--- config.mk ---
export PLATFORM = asap7
export DESIGN_NAME = moore_setclr_array
export DESIGN_NICKNAME = d
export VERILOG_FILES = /design/src/rtl/moore_setclr_pkg.sv /design/src/rtl/moore_setclr_ch.sv /design/src/rtl/moore_setclr_array.sv
export SDC_FILE = /design/constraint.sdc
export NUM_CORES = 1
export LEC_CHECK = 0
export BUFFER_PORTS_ARGS = -buffer_cell BUFx2_ASAP7_75t_R
export CAP_MARGIN = 15
export CORE_MARGIN = 1
export CORE_UTILIZATION = 59
export CORNER = WC
export CTS_BUF_LIST = BUFx4_ASAP7_75t_R
export DETAILED_ROUTE_END_ITERATION = 12
export PLACE_DENSITY = 0.83
export SYNTH_ARGS = -nofsm -noshare
export SYNTH_HDL_FRONTEND = slang
export SYNTH_SLANG_ARGS = --single-unit
--- constraint.sdc ---
# times in ps, capacitances in fF
create_clock -name clk -period 470 [get_ports clk]
set_clock_uncertainty 20 [all_clocks]
set_input_delay 47 -clock clk [delete_from_list [all_inputs] [get_ports clk]]
set_output_delay 47 -clock clk [all_outputs]
set_load 10 [all_outputs]
--- src/rtl/moore_setclr_pkg.sv ---
// Shared state encoding and width helpers for the moore_setclr channel array.
package moore_setclr_pkg;

  typedef enum logic [1:0] {
    S_IDLE   = 2'b00,
    S_QUAL   = 2'b01,
    S_ACTIVE = 2'b10
  } state_t;

  function automatic int qcnt_w(input int qual);
    return (qual < 1) ? 1 : $clog2(qual + 1);
  endfunction

  function automatic int timer_w(input int min_on);
    return (min_on < 1) ? 1 : $clog2(min_on + 1);
  endfunction

  function automatic int cnt_w(input int ch);
    return (ch < 1) ? 1 : $clog2(ch + 1);
  endfunction

endpackage

--- src/rtl/moore_setclr_ch.sv ---
// One set/clear Moore channel with set qualification, minimum on-time and
// selectable priority when set and clear arrive together.
module moore_setclr_ch
  import moore_setclr_pkg::*;
#(
  parameter int QUAL     = 2,
  parameter int MIN_ON   = 3,
  parameter int PRIO_SET = 0
) (
  input  logic clk,
  input  logic rst,
  input  logic clr,
  input  logic a,
  input  logic b,
  output logic y
);

  localparam int QW = qcnt_w(QUAL);
  localparam int TW = timer_w(MIN_ON);
  localparam logic [QW-1:0] QLAST = QW'(QUAL - 1);
  localparam logic [TW-1:0] TLAST = TW'(MIN_ON - 1);
  localparam logic PSET = (PRIO_SET != 0);

  state_t          state_r, state_s;
  logic [QW-1:0]   qcnt_r, qcnt_s;
  logic [TW-1:0]   timer_r, timer_s;
  logic            a_q_s, b_q_s;
  logic            y_r;

  // next-state logic; early clears in ACTIVE are dropped, not remembered
  always_comb begin
    a_q_s   = a & (PSET | ~b);
    b_q_s   = b & (~PSET | ~a);
    state_s = state_r;
    qcnt_s  = qcnt_r;
    timer_s = timer_r;
    case (state_r)
      S_IDLE: begin
        qcnt_s  = '0;
        timer_s = '0;
        if (a_q_s) begin
          if (QUAL == 1) begin
            state_s = S_ACTIVE;
          end else begin
            state_s = S_QUAL;
            qcnt_s  = QW'(1);
          end
        end else begin
          state_s = S_IDLE;
        end
      end
      S_QUAL: begin
        if (!a_q_s) begin
          state_s = S_IDLE;
          qcnt_s  = '0;
        end else if (qcnt_r == QLAST) begin
          state_s = S_ACTIVE;
          qcnt_s  = '0;
          timer_s = '0;
        end else begin
          qcnt_s = qcnt_r + QW'(1);
        end
      end
      S_ACTIVE: begin
        if (b_q_s && (timer_r == TLAST)) begin
          state_s = S_IDLE;
          timer_s = '0;
        end else if (timer_r != TLAST) begin
          timer_s = timer_r + TW'(1);
        end else begin
          timer_s = timer_r;
        end
      end
      default: begin
        state_s = S_IDLE;
        qcnt_s  = '0;
        timer_s = '0;
      end
    endcase
  end

  // state, counters and the decoded output flag
  always_ff @(posedge clk) begin
    if (rst || clr) begin
      state_r <= S_IDLE;
      qcnt_r  <= '0;
      timer_r <= '0;
      y_r     <= 1'b0;
    end else begin
      state_r <= state_s;
      qcnt_r  <= qcnt_s;
      timer_r <= timer_s;
      y_r     <= (state_s == S_ACTIVE);
    end
  end

  assign y = y_r;

endmodule

--- src/rtl/moore_setclr_array.sv ---
// CH independent set/clear channels plus active-count and any-active summaries.
module moore_setclr_array
  import moore_setclr_pkg::*;
#(
  parameter int CH       = 4,
  parameter int QUAL     = 2,
  parameter int MIN_ON   = 3,
  parameter int PRIO_SET = 0
) (
  input  logic                   clk,
  input  logic                   rst,
  input  logic                   clr,
  input  logic [CH-1:0]          a,
  input  logic [CH-1:0]          b,
  output logic [CH-1:0]          y,
  output logic [cnt_w(CH)-1:0]   active_cnt,
  output logic                   any_active
);

  localparam int CW = cnt_w(CH);

  logic [CW-1:0] cnt_s;

  for (genvar i = 0; i < CH; i++) begin : g_ch
    moore_setclr_ch #(
      .QUAL     (QUAL),
      .MIN_ON   (MIN_ON),
      .PRIO_SET (PRIO_SET)
    ) u_ch (
      .clk (clk),
      .rst (rst),
      .clr (clr),
      .a   (a[i]),
      .b   (b[i]),
      .y   (y[i])
    );
  end

  // popcount of the registered channel flags
  always_comb begin
    cnt_s = '0;
    for (int i = 0; i < CH; i++) begin
      cnt_s = cnt_s + CW'(y[i]);
    end
  end

  assign active_cnt = cnt_s;
  assign any_active = |y;

endmodule

==> results.py, run 1 <==
metrics = {
    "global_route": {
        "grt.busiest_layer": "M2",
        "grt-ovfl-total": 0,
        "grt_pass1_vias": 1313,
        "grt_pass1_wl_um": 527,
        "grt_util_m2": 0.154,
        "track_usage": 0.0675,
        "grt_max_degree": 24,
        "use_m4": 0.0247,
        "grt_use_m3": 0.136,
    },
    "place": {
        "place_ws_ps": 7.07,
        "dp_hpwl_um": 237,
        "gp_congestion": 0.496,
        "portBuffers": 18,
        "placed_cell_area_um2": 20.1,
    },
    "synth": {
        "syn_avg_cell_area_um2": 0.115,
        "ys_seq_elements": 24,
        "ys_seq_area_frac": 0.377,
        "yosysTopAreaCellShare": 0.377,
        "netlist_instances": 162,
        "synthTopCellsByCount": "DFFHQNx1 (24), INVx1 (24), AND3x1 (21)",
        "yosys.area.top_type": "DFFHQNx1",
        "synthArstFlopShare": 0,
        "syn_nets": 174,
        "synth_cell_types": 20,
        "ys.flop_type": "DFFHQNx1",
        "ys_top_cells_by_area": "DFFHQNx1 (38%), AND3x1 (9.9%), AO32x1 (5.7%)",
        "ys_warn_count": 1,
        "syn_area_um2": 18.6,
    },
    "clocking": {
        "cts_tree": "built",
        "cts_sinks": 24,
        "cts_root_buf": "BUFx4",
        "clock_latency_ps": 76,
        "htreeDepth": 1,
        "numCtsBuffers": 3,
        "clock_path_buffers": 2,
        "clk_pin_slew_ps": 38,
    },
    "routing": {
        "drtAntennaViolNets": 0,
        "viasPerCell": 6.34,
        "dr.pass1.iters": 2,
        "vias": 1382,
        "drt-wirelength-per-cell_um": 1.43,
        "drt_wl_total_um": 311,
        "drc": 0,
        "drt_first_iter_violations": 31,
    },
    "sta": {
        "hold_viol": 0,
        "fmax_mhz": 2040,
        "timing.final.ws_setup_ps": -19.1,
        "fin_crit_sh": 1.04,
        "grt_setup_unrepaired": "true",
        "fin_setup_tns_ps": -34.6,
        "setup_viol": 2,
        "tightest_slew_ps": 214,
        "slew-limit-headroom": 0.330,
        "holdWs_ps": 3.75,
        "slew_violations": 0,
        "min_period_ps": 489,
    },
    "cells_and_area": {
        "area_delta_synth_final_pct": 14.0,
        "nFillCells": 149,
        "post-route-cell-area_um2": 21.2,
        "seq_area_um2": 7.00,
        "drive_gt1_frac": 0.365,
        "nNetsFinal": 191,
        "n_antenna_cell": 0,
        "multi_input_area_um2": 9.10,
    },
    "worst_setup_path": {
        "arrival_ps": 422,
        "crit_fanout": 3,
        "reg2reg_depth": 5,
        "path_class": "register to output port",
        "required_ps": 403,
        "worst_setup_path_start_kind": "register",
        "critPathCaptureType": "output port",
    },
    "die": {
        "initial_core_util": 0.618,
        "boundaryPins": 19,
        "die_h_um": 7.61,
        "chipWidth_um": 7.61,
        "dieArea_um2": 57.9,
        "fp-row-count": 20,
        "fp.coreArea_um2": 30.0,
    },
    "hold_path": {
        "hp-class": "input port to register",
        "min_path_cells": 3,
    },
    "status": {
        "status": "complete, but fails checks",
        "violations": "setup timing",
    },
    "pwr": {
        "vdd_drop_max_mv": 2.72,
        "powerDensity_nw_per_um2": 3660,
        "p_leak_nw": 287,
    },
    "job": {
        "maxCapViolCount": 0,
    },
}
-- path summary, 6_finish.rpt --
check	startpoint	endpoint	slack, ps
hold / removal	a[2]	g_ch[2].u_ch.qcnt_r[0]	4
hold reg to reg	g_ch[1].u_ch.qcnt_r[1]	g_ch[1].u_ch.state_r[0]	86
setup / recovery	g_ch[0].u_ch.state_r[1]	active_cnt[1]	-19
setup reg to reg	g_ch[0].u_ch.state_r[1]	g_ch[0].u_ch.qcnt_r[1]	146
-- critical path, cell delays in order (launching register included) --
cell	delay, ps
DFFHQNx1	90
INVx2	23
FAx1	72
BUFx3	38
OR3x1	49
INVx2	21
NOR2x2	17
BUFx6f	35
-- registers in the layout, summed over array words and instances (netlist names) --
register / cells
g_ch.u_ch.y: 3
g_ch.u_ch.timer_r: 8
g_ch.u_ch.qcnt_r: 8
g_ch.u_ch.state_r: 5
-- layer usage --
metal	share of wire	wire length, um	vias to the layer above
M7	0	0	-
M6	0	0	0
M5	0.032	10	0
M4	0.080	25	15
M3	0.49	153	80
M2	0.39	122	714
M1	-	-	573
-- cell usage in the layout (no fill, tap or decap), types with 6 or more instances in the layout --
master	instances
AND2x2	11
AND3x1	21
AND4x1	6
AO21x1	8
AO32x1	9
BUFx2	23
DFFHQNx1	24
INVx1	23
INVx2	8
NOR2x1	8
OA211x2	7
OR3x1	6
-- where the power goes --
part / total [mW] / leakage, nW / switching, mW / internal (mW)
Combinational: 0.00579 / 221 / 0.00293 / 0.00264
Sequential: 0.0484 / 60.8 / 0.000583 / 0.0478
Clock: 0.0232 / 5.66 / 0.0137 / 0.00950
-- through the flow --
| stage | utilization | power (mW) | cells |
|---|---|---|---|
| after floorplan | - | 0.0544 | 162 |
| after CTS | 0.701 | 0.0778 | 217 |
| final | 0.704 | 0.0775 | 218 |
| after detailed placement | 0.670 | 0.0561 | 207 |
| after global routing | 0.704 | 0.0792 | 218 |
| after global placement | 0.670 | 0.0560 | 207 |
-- final cells by class --
| type | instances | share of cell area |
|---|---|---|
| multi-input cells | 93 | 0.430 |
| flip-flops and latches | 24 | 0.331 |
| repair buffers | 27 | 0.0999 |
| inverters | 30 | 0.0669 |
| well taps | 40 | 0.0551 |
| clock inverters | 1 | 0.00276 |
| clock buffers | 3 | 0.0145 |
-- cells by family after synthesis --
logic type | count (synthesis) | share of synthesized area
xor gates and xnor gates | 1 | 0.00864
DFF | 24 | 0.377
and+or+nand+nor | 62 | 0.302
adders and majority gates | 1 | 0.0110
AOI/OAI and AO/OA | 29 | 0.166
buffers and inverters | 45 | 0.136
-- repair_timing --
| action | 4_1_cts | 5_1_grt |
|---|---|---|
| resized for setup | 5 | 1 |
| pin swaps | 3 | 2 |
| setup endpoints to repair | 3 | 3 |
| cloned | 0 | 0 |
| setup buffers | 6 | 1 |
| hold buffers | 0 | 0 |
Note: power is estimated with default switching activity, not from simulation.
==> inputs of run 2 (changes only) <==
--- a/config.mk
+++ b/config.mk
@@ -7,12 +7,13 @@
 export LEC_CHECK = 0
 export BUFFER_PORTS_ARGS = -buffer_cell BUFx2_ASAP7_75t_R
 export CAP_MARGIN = 15
-export CORE_MARGIN = 1
-export CORE_UTILIZATION = 59
+export CORE_MARGIN = 2
+export CORE_UTILIZATION = 60
 export CORNER = WC
 export CTS_BUF_LIST = BUFx4_ASAP7_75t_R
+export CTS_CLUSTER_DIAMETER = 40
 export DETAILED_ROUTE_END_ITERATION = 12
-export PLACE_DENSITY = 0.83
+export PLACE_DENSITY = 0.84
 export SYNTH_ARGS = -nofsm -noshare
 export SYNTH_HDL_FRONTEND = slang
 export SYNTH_SLANG_ARGS = --single-unit
==> constraint.sdc (replaced) <==
# times in ps, capacitances in fF
create_clock -name clk -period 630 [get_ports clk]
set_clock_uncertainty 20 [all_clocks]
set_input_delay 63 -clock clk [delete_from_list [all_inputs] [get_ports clk]]
set_output_delay 63 -clock clk [all_outputs]
set_load 10 [all_outputs]
==> run 2 against run 1 <==
- the flow now finishes without violations
- die area is 58% higher
- clock power is 29% lower
- first-iteration DRC count is 16% lower
- global-route usage is 2.3 points lower
- largest cell class unchanged
- largest power group unchanged
- highest routed layer unchanged
==> results.py, run 2 (synthesis gave the netlist of run 1 again) <==
metrics = {
    "status": {
        "status": "finished, final reports clean",
    },
    "routing": {
        "viasPerCell": 6.38,
        "drc": 0,
        "vias": 1326,
        "drtAntennaViolNets": 0,
        "drt_wl_total_um": 316,
        "dr.pass1.iters": 3,
        "drt-wirelength-per-cell_um": 1.52,
        "drt_first_iter_violations": 26,
    },
    "pwr": {
        "vdd_drop_max_mv": 2.17,
        "p_int_uw": 44.3,
        "p_leak_nw": 260,
        "clock_power_share": 0.290,
        "finalPower_uw": 56.9,
        "switching_share": 0.216,
        "p_switching_uw": 12.3,
        "p_seq_frac": 0.635,
        "powerDensity_nw_per_um2": 2810,
        "combPwrFrac": 0.075,
    },
    "worst_setup_path": {
        "r2r_slack_ps": 325,
        "path_cells": "INVx2, FAx1, OR3x1, INVx1, NOR2x1, BUFx2",
        "crit_start": "g_ch[0].u_ch.state_r[1]",
        "required_ps": 547,
        "reg2reg_depth": 4,
        "arrival_ps": 487,
        "max_stage_delay_ps": 112,
        "crit_slowest_cell": "FAx1",
        "r2r_end": "g_ch[2].u_ch.timer_r[1]",
        "worstReg2RegStart": "g_ch[2].u_ch.y",
        "crit_fanout": 5,
        "worst_setup_path_start_kind": "register",
        "critPathCaptureType": "output port",
        "path_class": "register to output port",
    },
    "clocking": {
        "htreeDepth": 1,
        "clock_latency_ps": 76,
        "cts_setup_buffers": 0,
        "cts_tree": "built",
        "ctsHoldBuffers": 0,
        "numCtsBuffers": 3,
        "clk_pin_slew_ps": 37,
        "postCtsResizedCells": 0,
        "clock_path_buffers": 2,
        "cts_root_buf": "BUFx4",
        "cts_sinks": 24,
    },
    "die": {
        "dieArea_um2": 91.4,
        "die_h_um": 9.56,
        "chipWidth_um": 9.56,
        "initial_core_util": 0.624,
        "fp.coreArea_um2": 29.7,
        "fp-row-count": 20,
        "boundaryPins": 19,
    },
    "cells_and_area": {
        "most-common-layout-cells": "INVx1 (24), DFFHQNx1 (24), AND3x1 (21)",
        "top_regs": "g_ch.u_ch.qcnt_r x8, g_ch.u_ch.timer_r x8, g_ch.u_ch.state_r x5",
        "n_antenna_cell": 0,
        "nFillCells": 161,
        "drive_gt1_frac": 0.315,
        "area_delta_synth_final_pct": 8.96,
        "nNetsFinal": 182,
        "post-route-cell-area_um2": 20.2,
    },
    "hold_path": {
        "hp-class": "input port to register",
        "min_path_cells": 3,
        "worstHoldStart": "a[2]",
        "min_delay_worst_endpoint": "g_ch[2].u_ch.qcnt_r[0]",
    },
    "global_route": {
        "grt-ovfl-total": 0,
        "track_usage": 0.0440,
        "grt_pass1_vias": 1272,
        "grt_max_degree": 26,
        "grt_pass1_wl_um": 534,
    },
    "sta": {
        "grt_setup_unrepaired": "false",
        "fin_setup_tns_ps": 0,
        "tightest_slew_ps": 227,
        "slew-limit-headroom": 0.289,
        "min_period_ps": 570,
        "setup_viol": 0,
        "slew_violations": 0,
        "fin_crit_sh": 0.905,
        "hold_viol": 0,
        "fmax_mhz": 1750,
    },
    "place": {
        "gp_congestion": 0.517,
        "dp_hpwl_um": 253,
        "portBuffers": 18,
        "placed_cell_area_um2": 19.9,
    },
    "job": {
        "maxCapViolCount": 0,
    },
}
run 2: worst max-delay path, delay by kind of cell, from the launching register on:
family,cells,cell delay [ps]
DFF,1,105
buffers and inverters,3,113
adders and majority gates,1,112
and+or+nand+nor,2,80
run 2: power groups by stage:
stage | Sequential, mW | Clock (mW) | Combinational [mW]
after global routing | 0.0362 | 0.0176 | 0.00447
final | 0.0362 | 0.0165 | 0.00425
after global placement | 0.0376 | 0 | 0.00418
after CTS | 0.0362 | 0.0167 | 0.00423
after detailed placement | 0.0376 | 0 | 0.00422
after floorplan | 0.0375 | 0 | 0.00309
run 2: worst max path at each step:
stage,endpoint,cells past startpoint
after floorplan,active_cnt[1],5
after global placement,active_cnt[1],6
after detailed placement,active_cnt[1],6
after CTS,active_cnt[1],6
after global routing,active_cnt[1],6
final,active_cnt[1],6
run 2: area by class of cell:
| cell class | instances | area [um^2] | area share |
|---|---|---|---|
| Inverter | 30 | 1.40 | 0.0692 |
| Tap cell | 40 | 1.17 | 0.0577 |
| Sequential cell | 24 | 7.00 | 0.346 |
| Timing Repair Buffer | 18 | 1.31 | 0.0649 |
| Clock buffer | 3 | 0.306 | 0.0151 |
| Multi-Input combinational cell | 93 | 9.04 | 0.447 |
run 2: per-stage QoR:
step	hold WS [ps]	utilization	worst slack, ps	instances
final	21.9	0.680	60.1	208
after global routing	20.1	0.680	42.1	208
after CTS	21.5	0.680	57.8	208
after detailed placement	85.2	0.670	146	205
after global placement	82.9	0.670	152	205
after floorplan	74.6	-	69.6	162
run 2: per-layer routing:
layer / routed length (um) / GRT usage / up-vias
M5: 14 / 0.0165 / 0
M2: 124 / 0.0969 / 679
M1: - / - / 554
M4: 27 / 0.0181 / 15
M7: 0 / 0 / -
M3: 150 / 0.0832 / 78
M6: 0 / 0 / 0
